<file path="config.mk">
export PLATFORM = asap7
export DESIGN_NAME = mem_bridge
export DESIGN_NICKNAME = d
export VERILOG_FILES = /design/src/rtl/mem_bridge.sv
export SDC_FILE = /design/constraint.sdc
export NUM_CORES = 1
export LEC_CHECK = 0
export BUFFER_PORTS_ARGS = -buffer_cell BUFx4_ASAP7_75t_R
export CAP_MARGIN = 20
export CORE_ASPECT_RATIO = 0.8
export CORE_MARGIN = 1.5
export CORE_UTILIZATION = 32
export CORNER = TC
export DETAILED_ROUTE_END_ITERATION = 12
export PLACE_DENSITY = 0.57
export SLEW_MARGIN = 5
export SYNTH_ARGS = -nofsm -noshare
export SYNTH_HDL_FRONTEND = slang
export SYNTH_SLANG_ARGS = --single-unit
</file>
<file path="constraint.sdc">
# times in ps, capacitances in fF
create_clock -name clk -period 1110 [get_ports clk]
set_input_delay 111 -clock clk [delete_from_list [all_inputs] [get_ports clk]]
set_output_delay 111 -clock clk [all_outputs]
set_load 1 [all_outputs]
</file>
<file path="src/rtl/mem_bridge.sv">
// mem_bridge
//   Turns a single core load/store request into one word-aligned valid/ready
//   bus transfer. It generates byte strobes and lane-replicated write data,
//   extracts and sign/zero-extends load data, and rejects misaligned or
//   reserved-size accesses without touching the bus. A bus that never answers
//   is abandoned after TIMEOUT cycles. Completion is a one-cycle core_ready
//   pulse, with core_fault and core_rdata valid in that cycle.
//
// Ports
//   clk, rst       clock; asynchronous active-high reset
//   core_req       request present (sampled only while idle)
//   core_we        1 = store, 0 = load
//   core_size      00 byte, 01 half, 10 word, 11 reserved
//   core_unsigned  1 = zero-extend load data, 0 = sign-extend
//   core_addr      byte address
//   core_wdata     right-aligned store data
//   core_rdata     extended load data (valid with core_ready)
//   core_ready     one-cycle completion pulse
//   core_fault     access failed (valid with core_ready)
//   bus_valid      bus request, held until bus_ready or timeout
//   bus_we         bus write
//   bus_addr       word-aligned address
//   bus_wdata      lane-replicated store data
//   bus_wstrb      byte strobes, 0000 on loads
//   bus_ready      bus completes the transfer this cycle
//   bus_rdata      read word (valid with bus_ready)
//   bus_err        bus error (valid with bus_ready)
//
// All outputs come straight from registers.

module mem_bridge #(
  parameter int unsigned TIMEOUT = 255
) (
  input  logic        clk,
  input  logic        rst,
  input  logic        core_req,
  input  logic        core_we,
  input  logic [1:0]  core_size,
  input  logic        core_unsigned,
  input  logic [31:0] core_addr,
  input  logic [31:0] core_wdata,
  output logic [31:0] core_rdata,
  output logic        core_ready,
  output logic        core_fault,
  output logic        bus_valid,
  output logic        bus_we,
  output logic [31:0] bus_addr,
  output logic [31:0] bus_wdata,
  output logic [3:0]  bus_wstrb,
  input  logic        bus_ready,
  input  logic [31:0] bus_rdata,
  input  logic        bus_err
);

  typedef enum logic [1:0] {
    IDLE  = 2'd0,
    ISSUE = 2'd1,
    DONE  = 2'd2
  } state_e;

  localparam logic [1:0] SZ_BYTE = 2'b00;
  localparam logic [1:0] SZ_HALF = 2'b01;
  localparam logic [1:0] SZ_WORD = 2'b10;

  // Last counter value before the outstanding access is abandoned.
  localparam logic [15:0] CNT_LAST = 16'(TIMEOUT - 1);

  // ---------------------------------------------------------------------------
  // Access decode helpers
  // ---------------------------------------------------------------------------
  function automatic logic is_illegal(input logic [1:0] size,
                                      input logic [1:0] off);
    logic bad;
    bad = 1'b0;
    case (size)
      SZ_BYTE: bad = 1'b0;
      SZ_HALF: bad = off[0];
      SZ_WORD: bad = (off != 2'b00);
      default: bad = 1'b1;
    endcase
    return bad;
  endfunction

  function automatic logic [3:0] strobe_for(input logic [1:0] size,
                                            input logic [1:0] off);
    logic [3:0] s;
    s = 4'b0000;
    case (size)
      SZ_BYTE: s = 4'b0001 << off;
      SZ_HALF: s = off[1] ? 4'b1100 : 4'b0011;
      default: s = 4'b1111;
    endcase
    return s;
  endfunction

  function automatic logic [31:0] wdata_for(input logic [1:0]  size,
                                            input logic [31:0] wd);
    logic [31:0] w;
    w = wd;
    case (size)
      SZ_BYTE: w = {4{wd[7:0]}};
      SZ_HALF: w = {2{wd[15:0]}};
      default: w = wd;
    endcase
    return w;
  endfunction

  // Shifting the word right by the lane offset brings the addressed byte or
  // half down to bit 0, so extraction is a fixed slice afterwards.
  function automatic logic [31:0] load_extract(input logic [1:0]  size,
                                               input logic        uns,
                                               input logic [1:0]  off,
                                               input logic [31:0] rd);
    logic [31:0] sh_b;
    logic [31:0] sh_h;
    logic [31:0] r;
    sh_b = rd >> {off, 3'b000};
    sh_h = rd >> {off[1], 4'b0000};
    r    = rd;
    case (size)
      SZ_BYTE: r = {{24{~uns & sh_b[7]}}, sh_b[7:0]};
      SZ_HALF: r = {{16{~uns & sh_h[15]}}, sh_h[15:0]};
      default: r = rd;
    endcase
    return r;
  endfunction

  // ---------------------------------------------------------------------------
  // State
  // ---------------------------------------------------------------------------
  state_e      state_q, state_d;
  logic [15:0] cnt_q, cnt_d;
  logic [1:0]  size_q, size_d;
  logic        uns_q, uns_d;
  logic [1:0]  off_q, off_d;

  logic [31:0] core_rdata_q, core_rdata_d;
  logic        core_ready_q, core_ready_d;
  logic        core_fault_q, core_fault_d;
  logic        bus_valid_q, bus_valid_d;
  logic        bus_we_q, bus_we_d;
  logic [31:0] bus_addr_q, bus_addr_d;
  logic [31:0] bus_wdata_q, bus_wdata_d;
  logic [3:0]  bus_wstrb_q, bus_wstrb_d;

  logic        req_illegal;
  assign req_illegal = is_illegal(core_size, core_addr[1:0]);

  // ---------------------------------------------------------------------------
  // Next-state and output logic
  // ---------------------------------------------------------------------------
  always_comb begin
    state_d      = state_q;
    cnt_d        = cnt_q;
    size_d       = size_q;
    uns_d        = uns_q;
    off_d        = off_q;
    core_rdata_d = core_rdata_q;
    core_ready_d = 1'b0;
    core_fault_d = core_fault_q;
    bus_valid_d  = bus_valid_q;
    bus_we_d     = bus_we_q;
    bus_addr_d   = bus_addr_q;
    bus_wdata_d  = bus_wdata_q;
    bus_wstrb_d  = bus_wstrb_q;

    unique case (state_q)
      IDLE: begin
        if (core_req) begin
          if (req_illegal) begin
            state_d      = DONE;
            core_ready_d = 1'b1;
            core_fault_d = 1'b1;
            core_rdata_d = '0;
          end else begin
            state_d     = ISSUE;
            cnt_d       = '0;
            size_d      = core_size;
            uns_d       = core_unsigned;
            off_d       = core_addr[1:0];
            bus_valid_d = 1'b1;
            bus_we_d    = core_we;
            bus_addr_d  = {core_addr[31:2], 2'b00};
            bus_wdata_d = wdata_for(core_size, core_wdata);
            bus_wstrb_d = core_we ? strobe_for(core_size, core_addr[1:0]) : 4'b0000;
          end
        end
      end

      ISSUE: begin
        // A response on the timeout cycle wins over the timeout.
        if (bus_ready) begin
          state_d      = DONE;
          bus_valid_d  = 1'b0;
          core_ready_d = 1'b1;
          core_fault_d = bus_err;
          if (bus_err || bus_we_q) begin
            core_rdata_d = '0;
          end else begin
            core_rdata_d = load_extract(size_q, uns_q, off_q, bus_rdata);
          end
        end else if (cnt_q == CNT_LAST) begin
          state_d      = DONE;
          bus_valid_d  = 1'b0;
          core_ready_d = 1'b1;
          core_fault_d = 1'b1;
          core_rdata_d = '0;
        end else begin
          cnt_d = cnt_q + 16'd1;
        end
      end

      DONE: begin
        state_d = IDLE;
      end

      default: begin
        state_d     = IDLE;
        bus_valid_d = 1'b0;
      end
    endcase
  end

  // ---------------------------------------------------------------------------
  // Registers
  // ---------------------------------------------------------------------------
  always_ff @(posedge clk or posedge rst) begin
    if (rst) begin
      state_q      <= IDLE;
      cnt_q        <= '0;
      size_q       <= '0;
      uns_q        <= 1'b0;
      off_q        <= '0;
      core_rdata_q <= '0;
      core_ready_q <= 1'b0;
      core_fault_q <= 1'b0;
      bus_valid_q  <= 1'b0;
      bus_we_q     <= 1'b0;
      bus_addr_q   <= '0;
      bus_wdata_q  <= '0;
      bus_wstrb_q  <= '0;
    end else begin
      state_q      <= state_d;
      cnt_q        <= cnt_d;
      size_q       <= size_d;
      uns_q        <= uns_d;
      off_q        <= off_d;
      core_rdata_q <= core_rdata_d;
      core_ready_q <= core_ready_d;
      core_fault_q <= core_fault_d;
      bus_valid_q  <= bus_valid_d;
      bus_we_q     <= bus_we_d;
      bus_addr_q   <= bus_addr_d;
      bus_wdata_q  <= bus_wdata_d;
      bus_wstrb_q  <= bus_wstrb_d;
    end
  end

  assign core_rdata = core_rdata_q;
  assign core_ready = core_ready_q;
  assign core_fault = core_fault_q;
  assign bus_valid  = bus_valid_q;
  assign bus_we     = bus_we_q;
  assign bus_addr   = bus_addr_q;
  assign bus_wdata  = bus_wdata_q;
  assign bus_wstrb  = bus_wstrb_q;

endmodule
</file>
==> results, run 1 <==
- The max-capacitance violation count is 0.
- The clock latency at the later pin of the worst-skew pair is 86 ps.
- The post-route clock skew is 8.05 ps.
- The via density per instance is 7.11.
- The sequential fraction of the synthesis area is 48.1%.
- The end of the worst hold path is uns_q.
- The floorplan step defined a die boundary enclosing 423 um^2.
- The synthesized instance count is 712.
- In the finished design, the share of the clock period the worst path needs comes to 38.2%.
- For this block, the via count after detailed routing is 8107.
- Relative to the synthesized area, the layout overhead comes to 31.8%.
- The minimum clock period after layout is 424 ps.
- STA classifies the critical path endpoint as a flip-flop.
- The number of hold buffers added after CTS is 0.
- The max-slew violation count is 0.
- The fraction of final layout cells with drive strength greater than 1 is 36.2%.
- The final hold violation count is 0.
- The combinational family with the most area after synthesis is compound AO/OA/AOI/OAI gates.
- Setup repair after global routing left no endpoint under its margin.
- The top cell type by area accounts for 48.1% of the synthesized area.
- The core utilization of the finished layout is 43.0%.
- The synthesized netlist devotes 27.6% of its cell area to compound gates.
- The reg-to-reg critical path endpoint is core_rdata[13].
- For this run, the detailed router's first-pass iteration total came to 4.
- The run finished with clean final reports.
- The analysis attributes to cell leakage a power of 0.0981 uW.
- The overflow left after global routing is 0.
- In the layout the commonest cells are 207 x BUFx4_ASAP7_75t_R, 143 x INVx1_ASAP7_75t_R, 125 x DFFASRHQNx1_ASAP7_75t_R, 125 x TIEHIx1_ASAP7_75t_R, 64 x OA21x2_ASAP7_75t_R.
- The register clock-pin slew on the reported worst setup and hold paths is 16 ps.
- The post-detailed-routing wire length is 2.72 mm.
- The finished cells cover 130 um^2.
- In this run, CTS created clock tree buffers numbering 17.
- The first global-routing pass estimated 4.10 mm of wire.
- In this run the count of I/O pins placed on the die edge is 209.
- The data arrival time of the worst path is 489 ps.
- The post-CTS setup-driven buffer insertion count is 0.
- In this run the number of H-tree levels came out at 4.
- The clock passes through at most 2 buffers.
- The maximum clock rate is 2360 MHz.
- The most common library cell in the layout ignoring fill and taps is BUFx4_ASAP7_75t_R.
- Once the floorplan was initialized, standard cells occupied 32.7% of the core.
- The peak fanout along the critical path is 25.
- Setup violations remaining at the end of the flow were counted as 0.
- The row count is 57.
- The cell area after synthesis is 98.5 um^2.
- The startpoint of the worst hold path is core_unsigned.
- Entering global routing, the biggest net connects 73 pins.
- The routability congestion estimate from global placement is 0.557.
- The repair_antennas step left the layout with diodes totalling 0.
- The core region is 302 um^2.
- The synthesized netlist devotes 0% of its cell area to XOR and XNOR gates.
- The worst register-to-register path has a depth of 5.
- The count of buffers added on input and output ports is 206.
- CTS saw 125 sinks.
- After synthesis, the cell types taking the most area are DFFASRHQNx1_ASAP7_75t_R 48%, OA21x2_ASAP7_75t_R 6.6%, INVx1_ASAP7_75t_R 6.4%.
- The overall fraction of global-route tracks in use is 7.70%.
- Counting instances, the worst hold path has a depth of 2.
- The die is 22.6 um wide.
- The largest total area in the synthesized netlist belongs to DFFASRHQNx1_ASAP7_75t_R.
- The worst register-to-register path has a setup slack of 686 ps.
- The average cell area after synthesis is 0.138 um^2.
- The remaining antenna violation count after routing is 0.
- Counting flops and latches in the post-synthesis netlist gives 125.
- The areal power density over the cells is 4450 nW/um^2.
- Synthesis instantiated 33 different standard cells from the library.
- From bottom edge to top edge, the die measures 18.7 um.
- For the pin with the worst max-slew slack, the measured transition is 257 ps.
- The area fraction in and, or, nand and nor cells after synthesis is 13.8%.
- For this run, the number of Yosys warnings is 1.
- At the end of the flow, the number of nets in the layout was 1119.
- Summing the areas of all fa, ha and maj instances in the mapped netlist gives 0% of the synthesized area.
- The final total negative setup slack is 0 ps.
- The number of global-route vias before repair is 7226.
- The post-cts gate resize count is 0.
- The first-iteration detailed-routing DRC count is 196.
- The launching element type of the critical path is a flip-flop.
- Detailed placement ended at an HPWL of 1.97 mm.
- The worst min-delay path class is in -> reg.
- The placed instances occupy a cell area of 125 um^2.
- The data required time at the worst endpoint is 1174 ps.
- In the routed design, unresolved DRC markers number 0.
- The average detailed-routed wire length per instance is 2.39 um.
- CTS placed an instance of BUFx4_ASAP7_75t_R at the clock tree root.
- The critical path start-end classification is reg -> reg.
- The worst pin sits at a relative slew slack of 19.8%.
- TritonCTS built the clock tree.
- The peak supply drop is 1.22 mV.
- The worst register-to-register path begins at off_q[1].
[state kept, by name, summed over array words and instances (netlist names)]
signal / count
bus_valid: 1
state_q: 2
size_q: 2
core_rdata: 32
uns_q: 1
bus_addr: 30
bus_we: 1
cnt_q: 16
off_q: 2
core_ready: 1
bus_wdata: 32
bus_wstrb: 4
core_fault: 1
[cells in the mapped netlist]
cell,count
INVx1_ASAP7_75t_R,144
AO221x2_ASAP7_75t_R,1
OA211x2_ASAP7_75t_R,26
OR5x1_ASAP7_75t_R,1
NAND2x1_ASAP7_75t_R,37
AO32x1_ASAP7_75t_R,38
AND2x2_ASAP7_75t_R,23
TIELOx1_ASAP7_75t_R,1
OA31x2_ASAP7_75t_R,1
AND5x2_ASAP7_75t_R,1
OR3x2_ASAP7_75t_R,1
TIEHIx1_ASAP7_75t_R,1
AND3x1_ASAP7_75t_R,6
OAI21x1_ASAP7_75t_R,9
OA21x2_ASAP7_75t_R,64
AOI21x1_ASAP7_75t_R,30
DFFASRHQNx1_ASAP7_75t_R,125
BUFx2_ASAP7_75t_R,45
OR3x1_ASAP7_75t_R,52
AND5x1_ASAP7_75t_R,1
NOR2x2_ASAP7_75t_R,1
AO22x1_ASAP7_75t_R,6
OR2x2_ASAP7_75t_R,10
BUFx3_ASAP7_75t_R,4
AO21x1_ASAP7_75t_R,37
BUFx6f_ASAP7_75t_R,2
AO221x1_ASAP7_75t_R,25
AO222x2_ASAP7_75t_R,2
AOI22x1_ASAP7_75t_R,2
AND4x1_ASAP7_75t_R,4
NOR2x1_ASAP7_75t_R,6
NOR3x1_ASAP7_75t_R,1
OR4x1_ASAP7_75t_R,5
[report_power, final]
group	total [uW]	leakage (uW)	internal (uW)	switching [uW]
Sequential	205	0.0212	172	32.8
Combinational	228	0.0695	129	99.6
Clock	144	0.00741	82.9	61.1
[worst max-delay path: stages (launching register included)]
cell	delay (ps)
DFFASRHQNx1_ASAP7_75t_R	101
INVx1_ASAP7_75t_R	87
AO21x1_ASAP7_75t_R	38
AO32x1_ASAP7_75t_R	93
AO221x1_ASAP7_75t_R	52
AO32x1_ASAP7_75t_R	26
[routing by layer]
| layer | part of all wire [%] | GRT usage (%) | routed length (um) |
|---|---|---|---|
| M7 | 0 | 0 | 0 |
| M6 | 0 | 0 | 0 |
| M5 | 5.1 | 2.74 | 140 |
| M4 | 9.8 | 3.26 | 267 |
| M3 | 43 | 13.5 | 1170 |
| M2 | 42 | 18.6 | 1140 |
[area by class of cell]
cell class | instances | area (um^2)
Multi-Input combinational cell | 390 | 40.8
Clock buffer | 22 | 4.23
Timing Repair Buffer | 209 | 21.3
Tie cell | 127 | 5.55
Sequential cell | 125 | 47.4
Clock inverter | 10 | 0.948
Tap cell | 114 | 3.32
Fill cell | 1604 | 172
Inverter | 144 | 6.33
[cell families after synthesis]
kind of cell           count (synthesis)
other                                  2
AND/OR/NAND/NOR                      149
flip-flops                           125
buffers and inverters                195
AO/OA/AOI/OAI                        241
[through the flow]
step	instances	power (uW)	worst slack (ps)	hold slack (ps)
after detailed placement	1109	438	645	58.0
final	1141	578	686	55.7
after global placement	1109	438	646	58.1
after global routing	1141	600	670	50.5
after CTS	1141	583	689	55.8
after floorplan	837	348	663	55.3
[how the worst max path moves through the flow]
stage / cells after the start / to / slack, ps / from
2_1_floorplan: 1 / bus_addr[10] / 663 / rst
3_3_place_gp: 6 / bus_wdata[15] / 646 / core_size[1]
3_5_place_dp: 6 / bus_wdata[13] / 645 / core_size[1]
4_1_cts: 5 / core_rdata[13] / 689 / off_q[1]
5_1_grt: 5 / core_rdata[13] / 670 / off_q[1]
6_report: 5 / core_rdata[13] / 686 / off_q[1]
Power figures use the tool's default switching activity.
==> inputs of run 2 (changes only) <==
--- a/config.mk
+++ b/config.mk
@@ -5,6 +5,7 @@
 export SDC_FILE = /design/constraint.sdc
 export NUM_CORES = 1
 export LEC_CHECK = 0
+export ABC_AREA = 1
 export BUFFER_PORTS_ARGS = -buffer_cell BUFx4_ASAP7_75t_R
 export CAP_MARGIN = 20
 export CORE_ASPECT_RATIO = 0.8
==> constraint.sdc (replaced) <==
# times in ps, capacitances in fF
create_clock -name clk -period 408 [get_ports clk]
set_input_delay 40.8 -clock clk [delete_from_list [all_inputs] [get_ports clk]]
set_output_delay 40.8 -clock clk [all_outputs]
set_load 1 [all_outputs]
==> results, run 2 <==
- The initial core utilization is 32.6% (about the same).
- The total half-perimeter wirelength after legalization and detailed placement came to 2.09 mm (+6.2%).
- The number of global-route vias before repair is 7818 (+8.2%).
- The area share of the leading cell type in the synthesized netlist was 43.4% (-4.7 points).
- Setup repair after global routing left no endpoint under its margin.
- The overall via count from detail_route is 8556 (+5.5%).
- By area, the combinational part of the netlist is dominated by compound AO/OA/AOI/OAI gates.
- The peak fanout along the critical path is 141 (+460%).
- The library cells used most frequently in the layout, excluding fill and tap cells, are 207 x BUFx4_ASAP7_75t_R, 142 x INVx1_ASAP7_75t_R, 125 x DFFASRHQNx1_ASAP7_75t_R, 125 x TIEHIx1_ASAP7_75t_R, 122 x AO21x1_ASAP7_75t_R.
- The critical path endpoint is bus_wstrb[0].
- The clock net sink count was 125 (unchanged).
- The endpoint kind of the worst setup timing path is a flip-flop.
- The synthesized instance count is 823 (+16%).
- The fraction of final layout cells with drive strength greater than 1 is 34.6% (-1.6 points).
- The path depth of the worst reg2reg path is 5 (unchanged).
- The register clock-pin slew on the reported worst setup and hold paths is 16 ps (about the same).
- The area inside the core boundary is 334 um^2 (+11%).
- The cell area after synthesis is 109 um^2 (+11%).
- The worst min-delay path class is in -> reg.
- The post-cts gate resize count is 0 (unchanged).
- The clock root buffer master is BUFx4_ASAP7_75t_R.
- The data required time at the worst endpoint is 480 ps (-694 ps).
- The run finished with clean final reports.
- The row count came to 60 (+5.3%).
- The sequential fraction of the synthesis area is 43.4% (-4.7 points).
- The via density per instance is 6.23 (-12%).
- The library cell occupying the most area in the post-synthesis netlist is DFFASRHQNx1_ASAP7_75t_R.
- The average cell area after synthesis is 0.133 um^2 (-4.2%).
- The number of cells after detailed placement is 1240 (+12%).
- The post-route clock skew came to 5.49 ps (-2.56 ps).
- The library cell used most frequently in the layout, excluding fill and tap cells, is BUFx4_ASAP7_75t_R.
- The number of buffers on the longest clock path is 2 (unchanged).
- The launching element of the worst setup path is state_q[1].
- The areal power density over the cells is 12800 nW/um^2 (+190%).
- The actual slew at the worst max-slew pin was 229 ps (-27.5 ps).
- The area fraction in compound gates after synthesis came to 23.8% (-3.8 points).
- The maximum clock rate is 3080 MHz (+31%).
- The data arrival time of the worst path was 397 ps (-92 ps).
- The floorplan die area came to 461 um^2 (+9.1%).
- The final total negative setup slack is 0 ps (unchanged).
- The max-capacitance violation count came to 0 (unchanged).
- The average detailed-routed wire length per instance is 2.04 um (-14%).
- The top-level I/O count is 209 (unchanged).
- STA classifies the critical path startpoint as a flip-flop.
- The critical path in this run is classified as reg -> reg.
- The share of synthesized cell area in full adder, half adder and majority cells was 0% (unchanged).
- The number of antenna diodes came to 0 (unchanged).
- The minimum clock period after layout is 325 ps (-99.4 ps).
- The final non-filler cell total is 1373 (+20%).
- The number of input and output port buffers inserted is 206 (unchanged).
- The share of synthesized registers carrying an async set or reset was 100% (unchanged).
- The overall fraction of global-route tracks in use is 7.35% (-0.35 points).
- The overflow left after global routing is 0 (unchanged).
- The vertical die dimension was 19.5 um (+4.4%).
- The number of buffers created by CTS was 17 (unchanged).
- By area the synthesized netlist is led by DFFASRHQNx1_ASAP7_75t_R 43%, AO21x1_ASAP7_75t_R 9.8%, OAI21x1_ASAP7_75t_R 8.3%.
- The routability congestion estimate from global placement was 0.545 (-2.2%).
- The beginning of the worst register-to-register path is state_q[1].
- The share of the clock period used by the worst path after layout was 79.6% (+41 points).
- The internal reg-to-reg setup slack was 83 ps (-603 ps).
- The number of endpoints failing setup at the final stage is 0 (unchanged).
- In the post-synthesis netlist, the cell with the most instances is INVx1_ASAP7_75t_R.
- The H-tree level count came to 4 (unchanged).
- The area fraction in and, or, nand and nor cells after synthesis is 21.0% (+7.2 points).
- The TritonCTS clock tree is done.
- The detailed-route DRC error count came to 0 (unchanged).
- The largest net degree at the start of global routing is 142 (+95%).
- The max-slew violation count is 0 (unchanged).
- The reg-to-reg critical path endpoint is bus_wstrb[0].
- The post-detailed-routing wire length is 2.80 mm (+2.9%).
- The number of distinct library cell variants in the gate-level netlist after synthesis came to 38 (+15%).
- The max-slew headroom at the worst pin is 28.3% (+8.6 points).
- The clock latency at the later pin of the worst-skew pair is 84 ps (-3 ps).
- The leakage dissipation is 0.114 uW (+16%).
- The most frequently used flop master after synthesis is DFFASRHQNx1_ASAP7_75t_R.
- The layout-stage area growth over the synthesis result is 36.0%.
- The chip width came to 23.6 um (+4.5%).
- Counting instances in the post-synthesis netlist gives the leading cell types as 143 x INVx1_ASAP7_75t_R, 125 x DFFASRHQNx1_ASAP7_75t_R, 122 x AO21x1_ASAP7_75t_R.
- The detailed-routing iteration count for the pre-antenna-repair pass was 3 (-1).
- The final net count is 1345 (+20%).
- The peak supply drop is 4.63 mV (+280%).
- The xor/xnor cell area share of the yosys netlist is 0.441% (+0.44 points).
- The number of synthesis warnings was 1 (unchanged).
- The first-iteration detailed-routing DRC count is 97 (-51%).
- The final hold violation count is 0 (unchanged).
- The wire length of the first global-routing pass is 4.34 mm (+5.6%).
- The number of register bits inferred by synthesis is 125 (unchanged).
- The remaining antenna violation count after routing is 0 (unchanged).
==> run 2: cell types whose count changed after synthesis, sizes merged, moves of 38 or more <==
cell / change
OA21: -60
NOR2: +89
AO32: -38
NAND2: +46
AO21: +87
OR3: -50
OAI21: +69
==> run 2: critical path, stage by stage, from the launching register on <==
cell	delay, ps
DFFASRHQNx1_ASAP7_75t_R	76
AND2x2_ASAP7_75t_R	32
AND3x1_ASAP7_75t_R	22
BUFx24_ASAP7_75t_R	36
NAND2x1_ASAP7_75t_R	78
OAI22x1_ASAP7_75t_R	25
==> run 2: cell families (layout without fill, tap and decap cells) <==
| group | count (synthesis) | in the layout |
|---|---|---|
| simple gates | 246 | 246 |
| flops | 125 | 125 |
| other cells | 2 | 127 |
| buf+inv | 197 | 502 |
| xor+xnor | 3 | 3 |
| compound gates | 250 | 250 |
==> run 2: power by group <==
part | total (uW) | switching [uW] | internal (uW) | leakage [uW]
logic | 890 | 432 | 458 | 0.0866
registers | 610 | 111 | 498 | 0.0198
clock network | 394 | 175 | 219 | 0.00746
==> run 2: layout make-up <==
class,count,area [um^2]
clock buffer,20,3.98
clock inverter,12,1.63
fill,1756,186
inverter,151,7.04
multi-input combinational,499,49.3
sequential,125,47.4
tap,120,3.50
tie,127,5.55
timing repair buffer,319,29.9
==> run 2: metal layers <==
layer | track usage, % | routed length [um] | vias to the layer above
M4 | 3.14 | 284 | 127
M5 | 2.51 | 143 | 0
M2 | 18.2 | 1180 | 4701
M1 | - | - | 3283
M7 | 0 | 0 | -
M6 | 0 | 0 | 0
M3 | 12.6 | 1200 | 445
==> run 2: worst min-delay path by stage <==
stage,startpoint,end,cells past startpoint,slack [ps]
3_5_place_dp,core_rdata[8],core_rdata[8],1,57
2_1_floorplan,core_addr[28],bus_addr[28],1,49
6_report,bus_rdata[19],core_rdata[19],4,7
3_3_place_gp,core_rdata[8],core_rdata[8],1,56
4_1_cts,core_wdata[13],bus_wdata[13],3,0.2
5_1_grt,core_wdata[9],bus_wdata[9],3,0.07
==> run 2: through the flow <==
stage               instance area (um^2)  util, %  total power, uW  setup WS [ps]  hold WS [ps]
detailed placement                   135     40.5             1500           94.3          56.8
global route                         148     44.4             1980           75.3        0.0696
floorplan                            115        -             1220           31.2          48.7
global placement                     135     40.5             1490           97.2          56.5
CTS                                  148     44.2             1910           97.1         0.183
finish                               148     44.4             1890           83.1          6.83
==> run 2: timing repair <==
item                                   in CTS  in global routing
setup buffers                               0                  0
hold buffers                               91                 10
endpoints found under the hold margin      68                 11
